===== config.mk =====
export PLATFORM = asap7
export DESIGN_NAME = medidor_pulso
export DESIGN_NICKNAME = d
export VERILOG_FILES = /design/src/rtl/medidor_pulso_pkg.sv /design/src/rtl/sincronizador.sv /design/src/rtl/medidor_pulso.sv
export SDC_FILE = /design/constraint.sdc
export NUM_CORES = 1
export LEC_CHECK = 0
export BUFFER_PORTS_ARGS = -buffer_cell BUFx2_ASAP7_75t_R
export CORE_ASPECT_RATIO = 0.8
export CORE_UTILIZATION = 30
export CORNER = WC
export CTS_BUF_LIST = BUFx4_ASAP7_75t_R BUFx8_ASAP7_75t_R
export CTS_CLUSTER_DIAMETER = 30
export DETAILED_ROUTE_END_ITERATION = 8
export GPL_ROUTABILITY_DRIVEN = 0
export GPL_TIMING_DRIVEN = 0
export SLEW_MARGIN = 40
export SYNTH_ARGS = -nofsm -noshare
export SYNTH_HDL_FRONTEND = slang
export SYNTH_HIERARCHICAL = 1
export SYNTH_MINIMUM_KEEP_SIZE = 0
export SYNTH_SLANG_ARGS = --single-unit

===== constraint.sdc =====
# times in ps, capacitances in fF
create_clock -name clk -period 710 [get_ports clk]
set_clock_uncertainty 20 [all_clocks]
set_input_delay 106.5 -clock clk [delete_from_list [all_inputs] [get_ports clk]]
set_output_delay 106.5 -clock clk [all_outputs]
set_load 2 [all_outputs]

===== src/rtl/medidor_pulso_pkg.sv =====
// Shared state encoding and default timing thresholds for the pulse-width meter.
package medidor_pulso_pkg;

    localparam int unsigned BIT_FIN_DEF = 26;
    localparam logic [BIT_FIN_DEF-1:0] MIN_W_DEF  = 26'd500000;
    localparam logic [BIT_FIN_DEF-1:0] LONG_W_DEF = 26'd50000000;

    typedef enum logic [1:0] {
        WAIT_LOW = 2'd0,
        IDLE     = 2'd1,
        COUNT    = 2'd2
    } state_t;

endpackage


===== src/rtl/sincronizador.sv =====
// Two-flop synchronizer for an asynchronous level; clears to 0 on reset.
module sincronizador (
    input  logic clk,
    input  logic rst_n,
    input  logic d,
    output logic q
);

    logic meta;

    always_ff @(posedge clk or negedge rst_n) begin
        if (!rst_n) begin
            meta <= 1'b0;
            q    <= 1'b0;
        end else begin
            meta <= d;
            q    <= meta;
        end
    end

endmodule


===== src/rtl/medidor_pulso.sv =====
// Measures high time of sig in clk cycles and classifies it as glitch, short or long.
// Define MEDIDOR_PULSO_SYNC_EN to insert a 2-flop synchronizer on sig.
module medidor_pulso
    import medidor_pulso_pkg::*;
#(
    parameter int unsigned           BIT_fin = BIT_FIN_DEF,
    parameter logic [BIT_fin-1:0]    MIN_W   = BIT_fin'(MIN_W_DEF),
    parameter logic [BIT_fin-1:0]    LONG_W  = BIT_fin'(LONG_W_DEF)
) (
    input  logic               clk,
    input  logic               rst_n,
    input  logic               sig,
    output logic               busy,
    output logic               short_p,
    output logic               long_p,
    output logic               valid,
    output logic [BIT_fin-1:0] width
);

    localparam logic [BIT_fin-1:0] CNT_MAX = '1;

    logic sig_s;

`ifdef MEDIDOR_PULSO_SYNC_EN
    sincronizador u_sync (
        .clk   (clk),
        .rst_n (rst_n),
        .d     (sig),
        .q     (sig_s)
    );
`else
    assign sig_s = sig;
`endif

    state_t             state, state_nxt;
    logic [BIT_fin-1:0] cnt, cnt_nxt;
    logic [BIT_fin-1:0] width_nxt;
    logic               busy_nxt, short_nxt, long_nxt, valid_nxt;

    // State, counter and all outputs registered together
    always_ff @(posedge clk or negedge rst_n) begin
        if (!rst_n) begin
            state   <= WAIT_LOW;
            cnt     <= '0;
            width   <= '0;
            busy    <= 1'b0;
            short_p <= 1'b0;
            long_p  <= 1'b0;
            valid   <= 1'b0;
        end else begin
            state   <= state_nxt;
            cnt     <= cnt_nxt;
            width   <= width_nxt;
            busy    <= busy_nxt;
            short_p <= short_nxt;
            long_p  <= long_nxt;
            valid   <= valid_nxt;
        end
    end

    always_comb begin
        state_nxt = state;
        cnt_nxt   = cnt;
        width_nxt = width;
        short_nxt = 1'b0;
        long_nxt  = 1'b0;
        valid_nxt = 1'b0;

        case (state)
            WAIT_LOW: begin
                if (!sig_s) begin
                    state_nxt = IDLE;
                end
            end
            IDLE: begin
                if (sig_s) begin
                    state_nxt = COUNT;
                    cnt_nxt   = BIT_fin'(1);
                end
            end
            COUNT: begin
                if (sig_s) begin
                    // Saturate rather than wrap so over-long pulses still read as long
                    if (cnt != CNT_MAX) begin
                        cnt_nxt = cnt + BIT_fin'(1);
                    end
                end else begin
                    state_nxt = IDLE;
                    if (cnt >= LONG_W) begin
                        long_nxt  = 1'b1;
                        valid_nxt = 1'b1;
                        width_nxt = cnt;
                    end else if (cnt >= MIN_W) begin
                        short_nxt = 1'b1;
                        valid_nxt = 1'b1;
                        width_nxt = cnt;
                    end
                end
            end
            default: begin
                state_nxt = WAIT_LOW;
            end
        endcase

        busy_nxt = (state_nxt == COUNT);
    end

endmodule


==> flow_metrics.env, run 1 <==
export IMPL_critPathLaunchType="register"
export IMPL_vias_per_cell=6.27
export IMPL_period_share=0.835
export IMPL_run_status="finished clean"
export IMPL_drc=0
export IMPL_synth_most_common_cell="DFFASRHQNx1"
export IMPL_holdCritPathClass="primary input to async pin"
export IMPL_final_hold_viol_count=0
export IMPL_max_stage_delay_ps=129
export IMPL_firstDrtPassIters=3
export IMPL_synth_area_sq_um=44.1
export IMPL_path_clk_slew_ps=29
export IMPL_wl_per_cell_um=1.75
export IMPL_worst_path_max_fanout=10
export IMPL_cts_setup_buffers=0
export IMPL_synth_ff_type="DFFASRHQNx1"
export IMPL_crit_arrival_ps=633
export IMPL_grt_start_max_net_pins=24
export IMPL_tns_ps=0
export IMPL_powerDensity_mw_per_mm2=3840
export IMPL_cts_sinks=57
export IMPL_worst_endpoint_required_ps=750
export IMPL_io_pins=33
export IMPL_critPathSlowestCell="DFFASRHQNx1"
export IMPL_synth_commonest_cells="57 x DFFASRHQNx1, 45 x INVx1, 32 x OA21x2"
export IMPL_cp_top_family="simple AND/OR/NAND/NOR gates"
export IMPL_area_growth_syn_to_layout_pct=21.5
export IMPL_wl_m3_um=391
export IMPL_drive_above_1_share=0.330
export IMPL_synth_area_leaders="DFFASRHQNx1 49%, OA21x2 7.4%, NAND2x1 5.6%"
export IMPL_dieArea_sq_um=200
export IMPL_htreeDepth=3
export IMPL_cts_inserted_buffers=9
export IMPL_root_buffer="BUFx4"
export IMPL_end_kind="register"
export IMPL_multi_input_area_sq_um=18.2
export IMPL_grt_pass1_wl_mm=1.36
export IMPL_vias=3034
export IMPL_coreArea_sq_um=142
export IMPL_cts_tree="built"
export IMPL_setup_violations_final=0
export IMPL_die_w_um=15.5
export IMPL_worstSetupPathType="register to register"
export IMPL_routed_wl_um=849
export IMPL_hpwl_um=618
export IMPL_seq_area_frac_synth=0.490
export IMPL_final_area_sq_um=53.5
export IMPL_synth_seq_cells=57
export IMPL_route_m4_wl_um=74
export IMPL_hold_buffers=1
export IMPL_drv_cap=0
export IMPL_regArea_sq_um=21.6
export IMPL_cp_num_buf_inv=2
export IMPL_io_buffer_count=32
export IMPL_grt_ovfl_total=0
export IMPL_diodes=0
export IMPL_crit_top_cell="BUFx2"
export IMPL_drt_m2_wl_um=363
export IMPL_netlist_area_leader_share=0.490
export IMPL_clockBufferDepth=2
export IMPL_synth_top_area_cell="DFFASRHQNx1"
export IMPL_min_period_ps=593
export IMPL_grt_pass1_vias=2727
export IMPL_cts_resized=0
export IMPL_placed_cell_area_sq_um=51.7
export IMPL_leakage_nw=538
export IMPL_tightestPinTransition_ps=107
export IMPL_path_cells="OR5x1 > OR5x2 > NOR3x2 > BUFx2 > OA211x2 > BUFx2"
export IMPL_yosys_warnings=32
export IMPL_report_final_slew_viol_count=0
export IMPL_finish_utilization=0.377
export IMPL_power_total_mw=0.205
export IMPL_relSlewSlack=0.665
export IMPL_rsz0062_at_grt="false"
export IMPL_syn_area_per_cell_sq_um=0.147
export IMPL_fmax_mhz=1690
export IMPL_yosysUniqueCellTypes=33
export IMPL_async_flop_share=1.00
export IMPL_grt_use_total=0.0535
export IMPL_num_fill_cells=738
export IMPL_first_iter_violations=61
export IMPL_syn_inst=299
export IMPL_ant_nets=0
export IMPL_start_util=0.310
export IMPL_dieHeight_um=12.8
export IMPL_nets=404
export IMPL_row_count=39
export IMPL_ir_drop_mv=0.895
export IMPL_clk_latency_ps=89
metal layers:
metal  global-route usage  up-vias  part of all wire
M7                      0        -                 0
M6                      0        0                 0
M5                 0.0152        0             0.024
M4                 0.0244       26             0.087
M3                 0.0944      160              0.46
M2                  0.131     1689              0.43
M1                      -     1159                 -
worst paths after layout:
check | start | endpoint | slack (ps) | cells past startpoint
setup / recovery | cnt[21]$_DFFE_PN0P_ | cnt[17]$_DFFE_PN0P_ | 117 | 6
max in group asynchronous | rst_n | width[8]$_DFFE_PN0P_ | 570 | 3
min in group clk | sig | state[0]$_DFF_PN0_ | 36 | 3
setup reg to reg | cnt[21]$_DFFE_PN0P_ | cnt[17]$_DFFE_PN0P_ | 117 | 6
hold / removal | rst_n | width[18]$_DFFE_PN0P_ | 24 | 2
hold reg to reg | width[23]$_DFFE_PN0P_ | width[23]$_DFFE_PN0P_ | 65 | 1
cells by family (layout without fill, tap and decap cells):
| family | Yosys count | after routing | share of synthesized area |
|---|---|---|---|
| other | 1 | 57 | 0.000993 |
| DFF | 57 | 57 | 0.490 |
| AOI/OAI and AO/OA | 69 | 69 | 0.181 |
| buffers and inverters | 71 | 122 | 0.0946 |
| xor gates and xnor gates | 3 | 3 | 0.0109 |
| and+or+nand+nor | 98 | 98 | 0.222 |
final cells by class:
| cell class | count | area share |
|---|---|---|
| clock inverter | 2 | 0.00245 |
| timing repair buffer | 35 | 0.0553 |
| inverter | 45 | 0.0368 |
| buffer | 26 | 0.0411 |
| clock buffer | 14 | 0.0308 |
| sequential | 57 | 0.404 |
| tap | 78 | 0.0425 |
| tie | 57 | 0.0466 |
| multi-input combinational | 170 | 0.341 |
registers in the layout, summed over array words and instances, names as in the netlist:
name / flops
busy: 1
valid: 1
long_p: 1
cnt: 26
width: 26
state: 1
short_p: 1
where the power goes:
part | internal (mW) | total (mW) | switching (mW)
Clock | 0.0334 | 0.0596 | 0.0262
Combinational | 0.0296 | 0.0594 | 0.0294
Sequential | 0.0789 | 0.0863 | 0.00736
layout by cell type (no fill, tap or decap), drive strengths merged:
master	netlist	routed
BUF	26	75
AOI221	1	1
TIEHI	1	57
AOI211	4	4
AO31	2	2
NOR2	6	6
AND3	9	9
DFFASRHQN	57	57
NAND2	28	28
AOI21	4	4
AND5	5	5
OR5	11	11
OA211	7	7
OR4	7	7
OAI21	5	5
OA21	32	32
AND4	4	4
AO21	11	11
NOR3	5	5
XOR2	1	1
OR2	4	4
AND2	6	6
OAI22	1	1
NAND3	1	1
OR3	12	12
XNOR2	2	2
INV	45	47
AO221	1	1
OA31	1	1
per-stage QoR:
step	instances	hold WS, ps	worst slack [ps]
final	484	24.2	117
after global routing	484	19.1	103
after CTS	484	22.2	118
after detailed placement	467	64.9	128
after global placement	465	65.6	130
after floorplan	355	58.3	160
Power figures use the tool's default switching activity.
==> inputs of run 2 (changes only) <==
==> constraint.sdc (replaced) <==
# times in ps, capacitances in fF
create_clock -name clk -period 483 [get_ports clk]
set_clock_uncertainty 20 [all_clocks]
set_input_delay 72.45 -clock clk [delete_from_list [all_inputs] [get_ports clk]]
set_output_delay 72.45 -clock clk [all_outputs]
set_load 2 [all_outputs]
==> flow_metrics.env, run 2 (synthesized netlist as in run 1, its figures left out) <==
export IMPL_max_stage_delay_ps=124
export IMPL_route_m4_wl_um=78
export IMPL_ant_nets=0
export IMPL_htreeDepth=3
export IMPL_nets=444
export IMPL_min_period_ps=511
export IMPL_start_util=0.310
export IMPL_powerDensity_mw_per_mm2=5210
export IMPL_end_kind="register"
export IMPL_die_w_um=15.5
export IMPL_report_final_slew_viol_count=0
export IMPL_rsz0062_at_grt="true"
export IMPL_wl_per_cell_um=1.81
export IMPL_tns_ps=-181
export IMPL_placed_cells=467
export IMPL_grt_ovfl_total=0
export IMPL_dieHeight_um=12.8
export IMPL_vias_per_cell=6.26
export IMPL_cp_depth=6
export IMPL_firstDrtPassIters=3
export IMPL_wl_m3_um=443
export IMPL_internal_power_mw=0.205
export IMPL_clockBufferDepth=2
export IMPL_r2r_cells=6
export IMPL_relSlewSlack=0.628
export IMPL_path_clk_slew_ps=31
export IMPL_cp_top_family="simple AND/OR/NAND/NOR gates"
export IMPL_cp_num_buf_inv=1
export IMPL_drt_m2_wl_um=404
export IMPL_dieArea_sq_um=200
export IMPL_cts_inserted_buffers=9
export IMPL_p_seq_frac=0.412
export IMPL_holdCritPathClass="primary input to async pin"
export IMPL_drv_cap=0
export IMPL_io_buffer_count=32
export IMPL_final_hold_viol_count=0
export IMPL_finish_utilization=0.405
export IMPL_num_fill_cells=742
export IMPL_critPathSlowestCell="DFFASRHQNx1"
export IMPL_combPwrFrac=0.314
export IMPL_grt_start_max_net_pins=23
export IMPL_drive_above_1_share=0.397
export IMPL_final_cells=524
export IMPL_power_switching_mw=0.0940
export IMPL_path_cells="OR3x1 > OR5x2 > OA211x2 > BUFx3 > NAND2x1 > AND3x1"
export IMPL_tightestPinTransition_ps=119
export IMPL_worst_endpoint_required_ps=524
export IMPL_layout_common_cells="75 x BUFx2, 57 x DFFASRHQNx1, 57 x TIEHIx1"
export IMPL_layout_commonest_cell="BUFx2"
export IMPL_setup_violations_final=17
export IMPL_placed_cell_area_sq_um=51.8
export IMPL_first_iter_violations=56
export IMPL_cts_tree="built"
export IMPL_coreArea_sq_um=142
export IMPL_crit_arrival_ps=552
export IMPL_clk_latency_ps=90
export IMPL_hpwl_um=626
export IMPL_power_total_mw=0.300
export IMPL_grt_pass1_wl_mm=1.45
export IMPL_critPathLaunchType="register"
export IMPL_whs_ps=15.2
export IMPL_grt_use_total=0.0579
export IMPL_area_growth_syn_to_layout_pct=30.7
export IMPL_cts_sinks=57
export IMPL_setup_ws_ps=-28.1
export IMPL_pwr_share_clk=0.274
export IMPL_grt_pass1_vias=2872
export IMPL_run_status="finished, violations left"
export IMPL_diodes=0
export IMPL_period_share=1.06
export IMPL_violations="setup timing"
export IMPL_io_pins=33
export IMPL_routed_wl_um=949
export IMPL_ir_drop_mv=1.28
export IMPL_worst_path_max_fanout=6
export IMPL_largestRegisters="cnt x26, width x26"
export IMPL_worstSetupPathType="register to register"
export IMPL_dp_slack_ps=-87.0
export IMPL_vias=3281
export IMPL_drc=0
export IMPL_row_count=39
export IMPL_swShare=0.314
export IMPL_final_area_sq_um=57.6
export IMPL_leakage_nw=662
export IMPL_root_buffer="BUFx4"
export IMPL_fmax_mhz=1960
## run 2: cell count changes in the layout (fill, tap and decap cells not counted), moves of 2 or more
cell	before	now
BUFx4f	0	2
INVx2	1	3
BUFx6f	4	8
BUFx12f	2	5
BUFx3	1	9
BUFx2	53	75
## run 2: worst reg2reg max path, stage by stage (launching register included)
cell,delay [ps]
DFFASRHQNx1,124
OR3x1,68
OR5x2,108
OA211x2,74
BUFx3,38
NAND2x1,15
AND3x1,36
## run 2: final timing paths
kind	startpoint	end	slack, ps
setup reg to reg	cnt[17]$_DFFE_PN0P_	cnt[13]$_DFFE_PN0P_	-28
max in group asynchronous	rst_n	cnt[24]$_DFFE_PN0P_	378
setup / recovery	cnt[17]$_DFFE_PN0P_	cnt[13]$_DFFE_PN0P_	-28
hold reg to reg	width[23]$_DFFE_PN0P_	width[23]$_DFFE_PN0P_	66
hold / removal	rst_n	busy$_DFF_PN0_	15
min in group clk	sig	state[0]$_DFF_PN0_	25
## run 2: area by class of cell
class | count | area (sq um) | area share
clock buffer | 13 | 1.47 | 0.0256
tap | 78 | 2.27 | 0.0395
buffer | 15 | 2.07 | 0.0359
inverter | 45 | 1.97 | 0.0342
multi-input combinational | 170 | 18.4 | 0.320
tie | 57 | 2.49 | 0.0433
clock inverter | 3 | 0.175 | 0.00304
timing repair buffer | 86 | 7.10 | 0.123
sequential | 57 | 21.6 | 0.375
## run 2: metal layers
metal  part of all wire  GRT usage
M7                    0          0
M3                 0.47      0.107
M5                0.023     0.0185
M2                 0.43      0.138
M6                    0          0
M4                0.082     0.0218
## run 2: what timing repair did
action | in CTS | in global routing
endpoints found under the setup margin | 48 | 48
endpoints found under the hold margin | 14 | 0
setup buffers | 17 | 30
hold buffers | 3 | 0
gates cloned | 1 | 1
pin swaps | 19 | 17
gates resized for setup | 14 | 28
## run 2: power groups by stage
stage | Clock (mW) | Combinational (mW) | Sequential, mW
after detailed placement | 0 | 0.0893 | 0.129
final | 0.0823 | 0.0940 | 0.124
after global routing | 0.0879 | 0.100 | 0.125
after CTS | 0.0837 | 0.0934 | 0.124
after global placement | 0 | 0.0876 | 0.129
after floorplan | 0 | 0.0592 | 0.128
==> inputs of run 3 (changes only) <==
--- a/config.mk
+++ b/config.mk
@@ -14,6 +14,7 @@
 export DETAILED_ROUTE_END_ITERATION = 8
 export GPL_ROUTABILITY_DRIVEN = 0
 export GPL_TIMING_DRIVEN = 0
+export SKIP_LAST_GASP = 1
 export SLEW_MARGIN = 40
 export SYNTH_ARGS = -nofsm -noshare
 export SYNTH_HDL_FRONTEND = slang
==> flow_metrics.env, run 3 (synthesized netlist as in run 1, its figures left out) <==
export IMPL_nets=444
export IMPL_wl_per_cell_um=1.80
export IMPL_drv_cap=0
export IMPL_layout_commonest_cell="BUFx2"
export IMPL_path_cells="OR3x1 > OR5x2 > OA211x2 > BUFx3 > NAND2x1 > AND3x1"
export IMPL_diodes=0
export IMPL_rsz0062_at_grt="true"
export IMPL_placed_cells=467
export IMPL_powerDensity_mw_per_mm2=5220
export IMPL_htreeDepth=3
export IMPL_worst_path_max_fanout=6
export IMPL_final_hold_viol_count=0
export IMPL_cp_num_buf_inv=1
export IMPL_dieArea_sq_um=200
export IMPL_hpwl_um=626
export IMPL_run_status="finished, violations left"
export IMPL_grt_ovfl_total=0
export IMPL_report_final_slew_viol_count=0
export IMPL_root_buffer="BUFx4"
export IMPL_vias=3267
export IMPL_setup_ws_ps=-29.8
export IMPL_drive_above_1_share=0.395
export IMPL_grt_pass1_vias=2872
export IMPL_multi_input_area_sq_um=18.4
export IMPL_max_stage_delay_ps=125
export IMPL_routed_wl_um=945
export IMPL_crit_arrival_ps=554
export IMPL_die_w_um=15.5
export IMPL_io_buffer_count=32
export IMPL_cts_sinks=57
export IMPL_end_kind="register"
export IMPL_drc=0
export IMPL_io_pins=33
export IMPL_ant_nets=0
export IMPL_r2r_start="cnt[17]$_DFFE_PN0P_"
export IMPL_min_period_ps=513
export IMPL_cts_inserted_buffers=9
export IMPL_tns_ps=-207
export IMPL_fmax_mhz=1950
export IMPL_worst_endpoint_required_ps=524
export IMPL_clk_latency_ps=90
export IMPL_cts_tree="built"
export IMPL_grt_pass1_wl_mm=1.45
export IMPL_dieHeight_um=12.8
export IMPL_tightestPinTransition_ps=117
export IMPL_regArea_sq_um=21.6
export IMPL_grt_use_total=0.0579
export IMPL_row_count=39
export IMPL_route_m4_wl_um=72
export IMPL_final_cells=524
export IMPL_ir_drop_mv=1.27
export IMPL_area_growth_syn_to_layout_pct=30.4
export IMPL_coreArea_sq_um=142
export IMPL_largestRegisters="cnt x26, width x26"
export IMPL_layout_common_cells="76 x BUFx2, 57 x DFFASRHQNx1, 57 x TIEHIx1"
export IMPL_wl_m3_um=443
export IMPL_worstSetupPathType="register to register"
export IMPL_clockBufferDepth=2
export IMPL_grt_start_max_net_pins=23
export IMPL_critPathLaunchType="register"
export IMPL_num_fill_cells=742
export IMPL_first_iter_violations=41
export IMPL_start_util=0.310
export IMPL_crit_path_start="cnt[17]$_DFFE_PN0P_"
export IMPL_setup_violations_final=20
export IMPL_vias_per_cell=6.23
export IMPL_leakage_nw=655
export IMPL_relSlewSlack=0.636
export IMPL_critPathSlowestCell="DFFASRHQNx1"
export IMPL_drt_m2_wl_um=407
export IMPL_holdCritPathClass="primary input to async pin"
export IMPL_firstDrtPassIters=3
export IMPL_period_share=1.06
export IMPL_path_clk_slew_ps=29
export IMPL_violations="setup timing"
export IMPL_cp_top_family="simple AND/OR/NAND/NOR gates"
-- run 3: cell types whose count changed in the layout (fill, tap and decap cells not counted) --
cell	change
NAND2x1	+1
NAND2x2	-1
BUFx6f	-2
BUFx2	+1
BUFx4f	+1
-- run 3: report_power, final --
group | switching, mW | leakage [nW] | internal [mW] | total (mW)
clock network | 0.0382 | 26.9 | 0.0438 | 0.0821
logic | 0.0480 | 504 | 0.0455 | 0.0940
registers | 0.00755 | 124 | 0.116 | 0.124
-- run 3: layout make-up --
| type | instances | area share |
|---|---|---|
| Sequential cell | 57 | 0.376 |
| Multi-Input combinational cell | 170 | 0.320 |
| Timing Repair Buffer | 86 | 0.122 |
| Tie cell | 57 | 0.0434 |
| Tap cell | 78 | 0.0396 |
| Buffer | 15 | 0.0360 |
| Inverter | 45 | 0.0343 |
| Clock buffer | 13 | 0.0256 |
| Clock inverter | 3 | 0.00305 |
-- run 3: worst paths after layout --
| kind | depth (start not counted) | endpoint | slack, ps |
|---|---|---|---|
| setup reg to reg | 6 | cnt[13]$_DFFE_PN0P_ | -30 |
| hold / removal | 3 | cnt[22]$_DFFE_PN0P_ | 16 |
| min in group clk | 4 | state[0]$_DFF_PN0_ | 25 |
| max in group asynchronous | 3 | cnt[24]$_DFFE_PN0P_ | 378 |
| hold reg to reg | 1 | width[23]$_DFFE_PN0P_ | 66 |
| setup / recovery | 6 | cnt[13]$_DFFE_PN0P_ | -30 |
-- run 3: layer usage --
| layer | vias up | share of wire | track usage |
|---|---|---|---|
| M1 | 1238 | - | - |
| M2 | 1844 | 0.43 | 0.138 |
| M3 | 152 | 0.47 | 0.107 |
| M4 | 33 | 0.076 | 0.0218 |
| M5 | 0 | 0.023 | 0.0185 |
| M6 | 0 | 0 | 0 |
| M7 | - | 0 | 0 |
-- run 3: worst register-to-register path, stage by stage (launching register included) --
cell and delay [ps]:
DFFASRHQNx1 125, OR3x1 68, OR5x2 108, OA211x2 74, BUFx3 38, NAND2x1 15, AND3x1 36
-- run 3: repair_timing --
action / CTS / global route
hold buffers: 3 / 0
pin swaps: 19 / 17
endpoints found under the setup margin: 48 / 48
gates cloned: 1 / 1
setup buffers: 17 / 30
resized for setup: 14 / 23
endpoints found under the hold margin: 14 / 0
-- run 3: stage by stage --
step                      instance area [sq um]  hold slack, ps  setup slack, ps  power (mW)  utilization
final                                      57.4            15.6            -29.8       0.300        0.404
after global routing                       57.4            11.0            -37.3       0.313        0.404
after CTS                                  54.8            14.6            -48.6       0.301        0.385
after detailed placement                   51.8            65.9            -87.0       0.219        0.365
after global placement                     51.3            65.6            -85.9       0.217        0.361
after floorplan                            46.7            24.2            -66.6       0.187            -
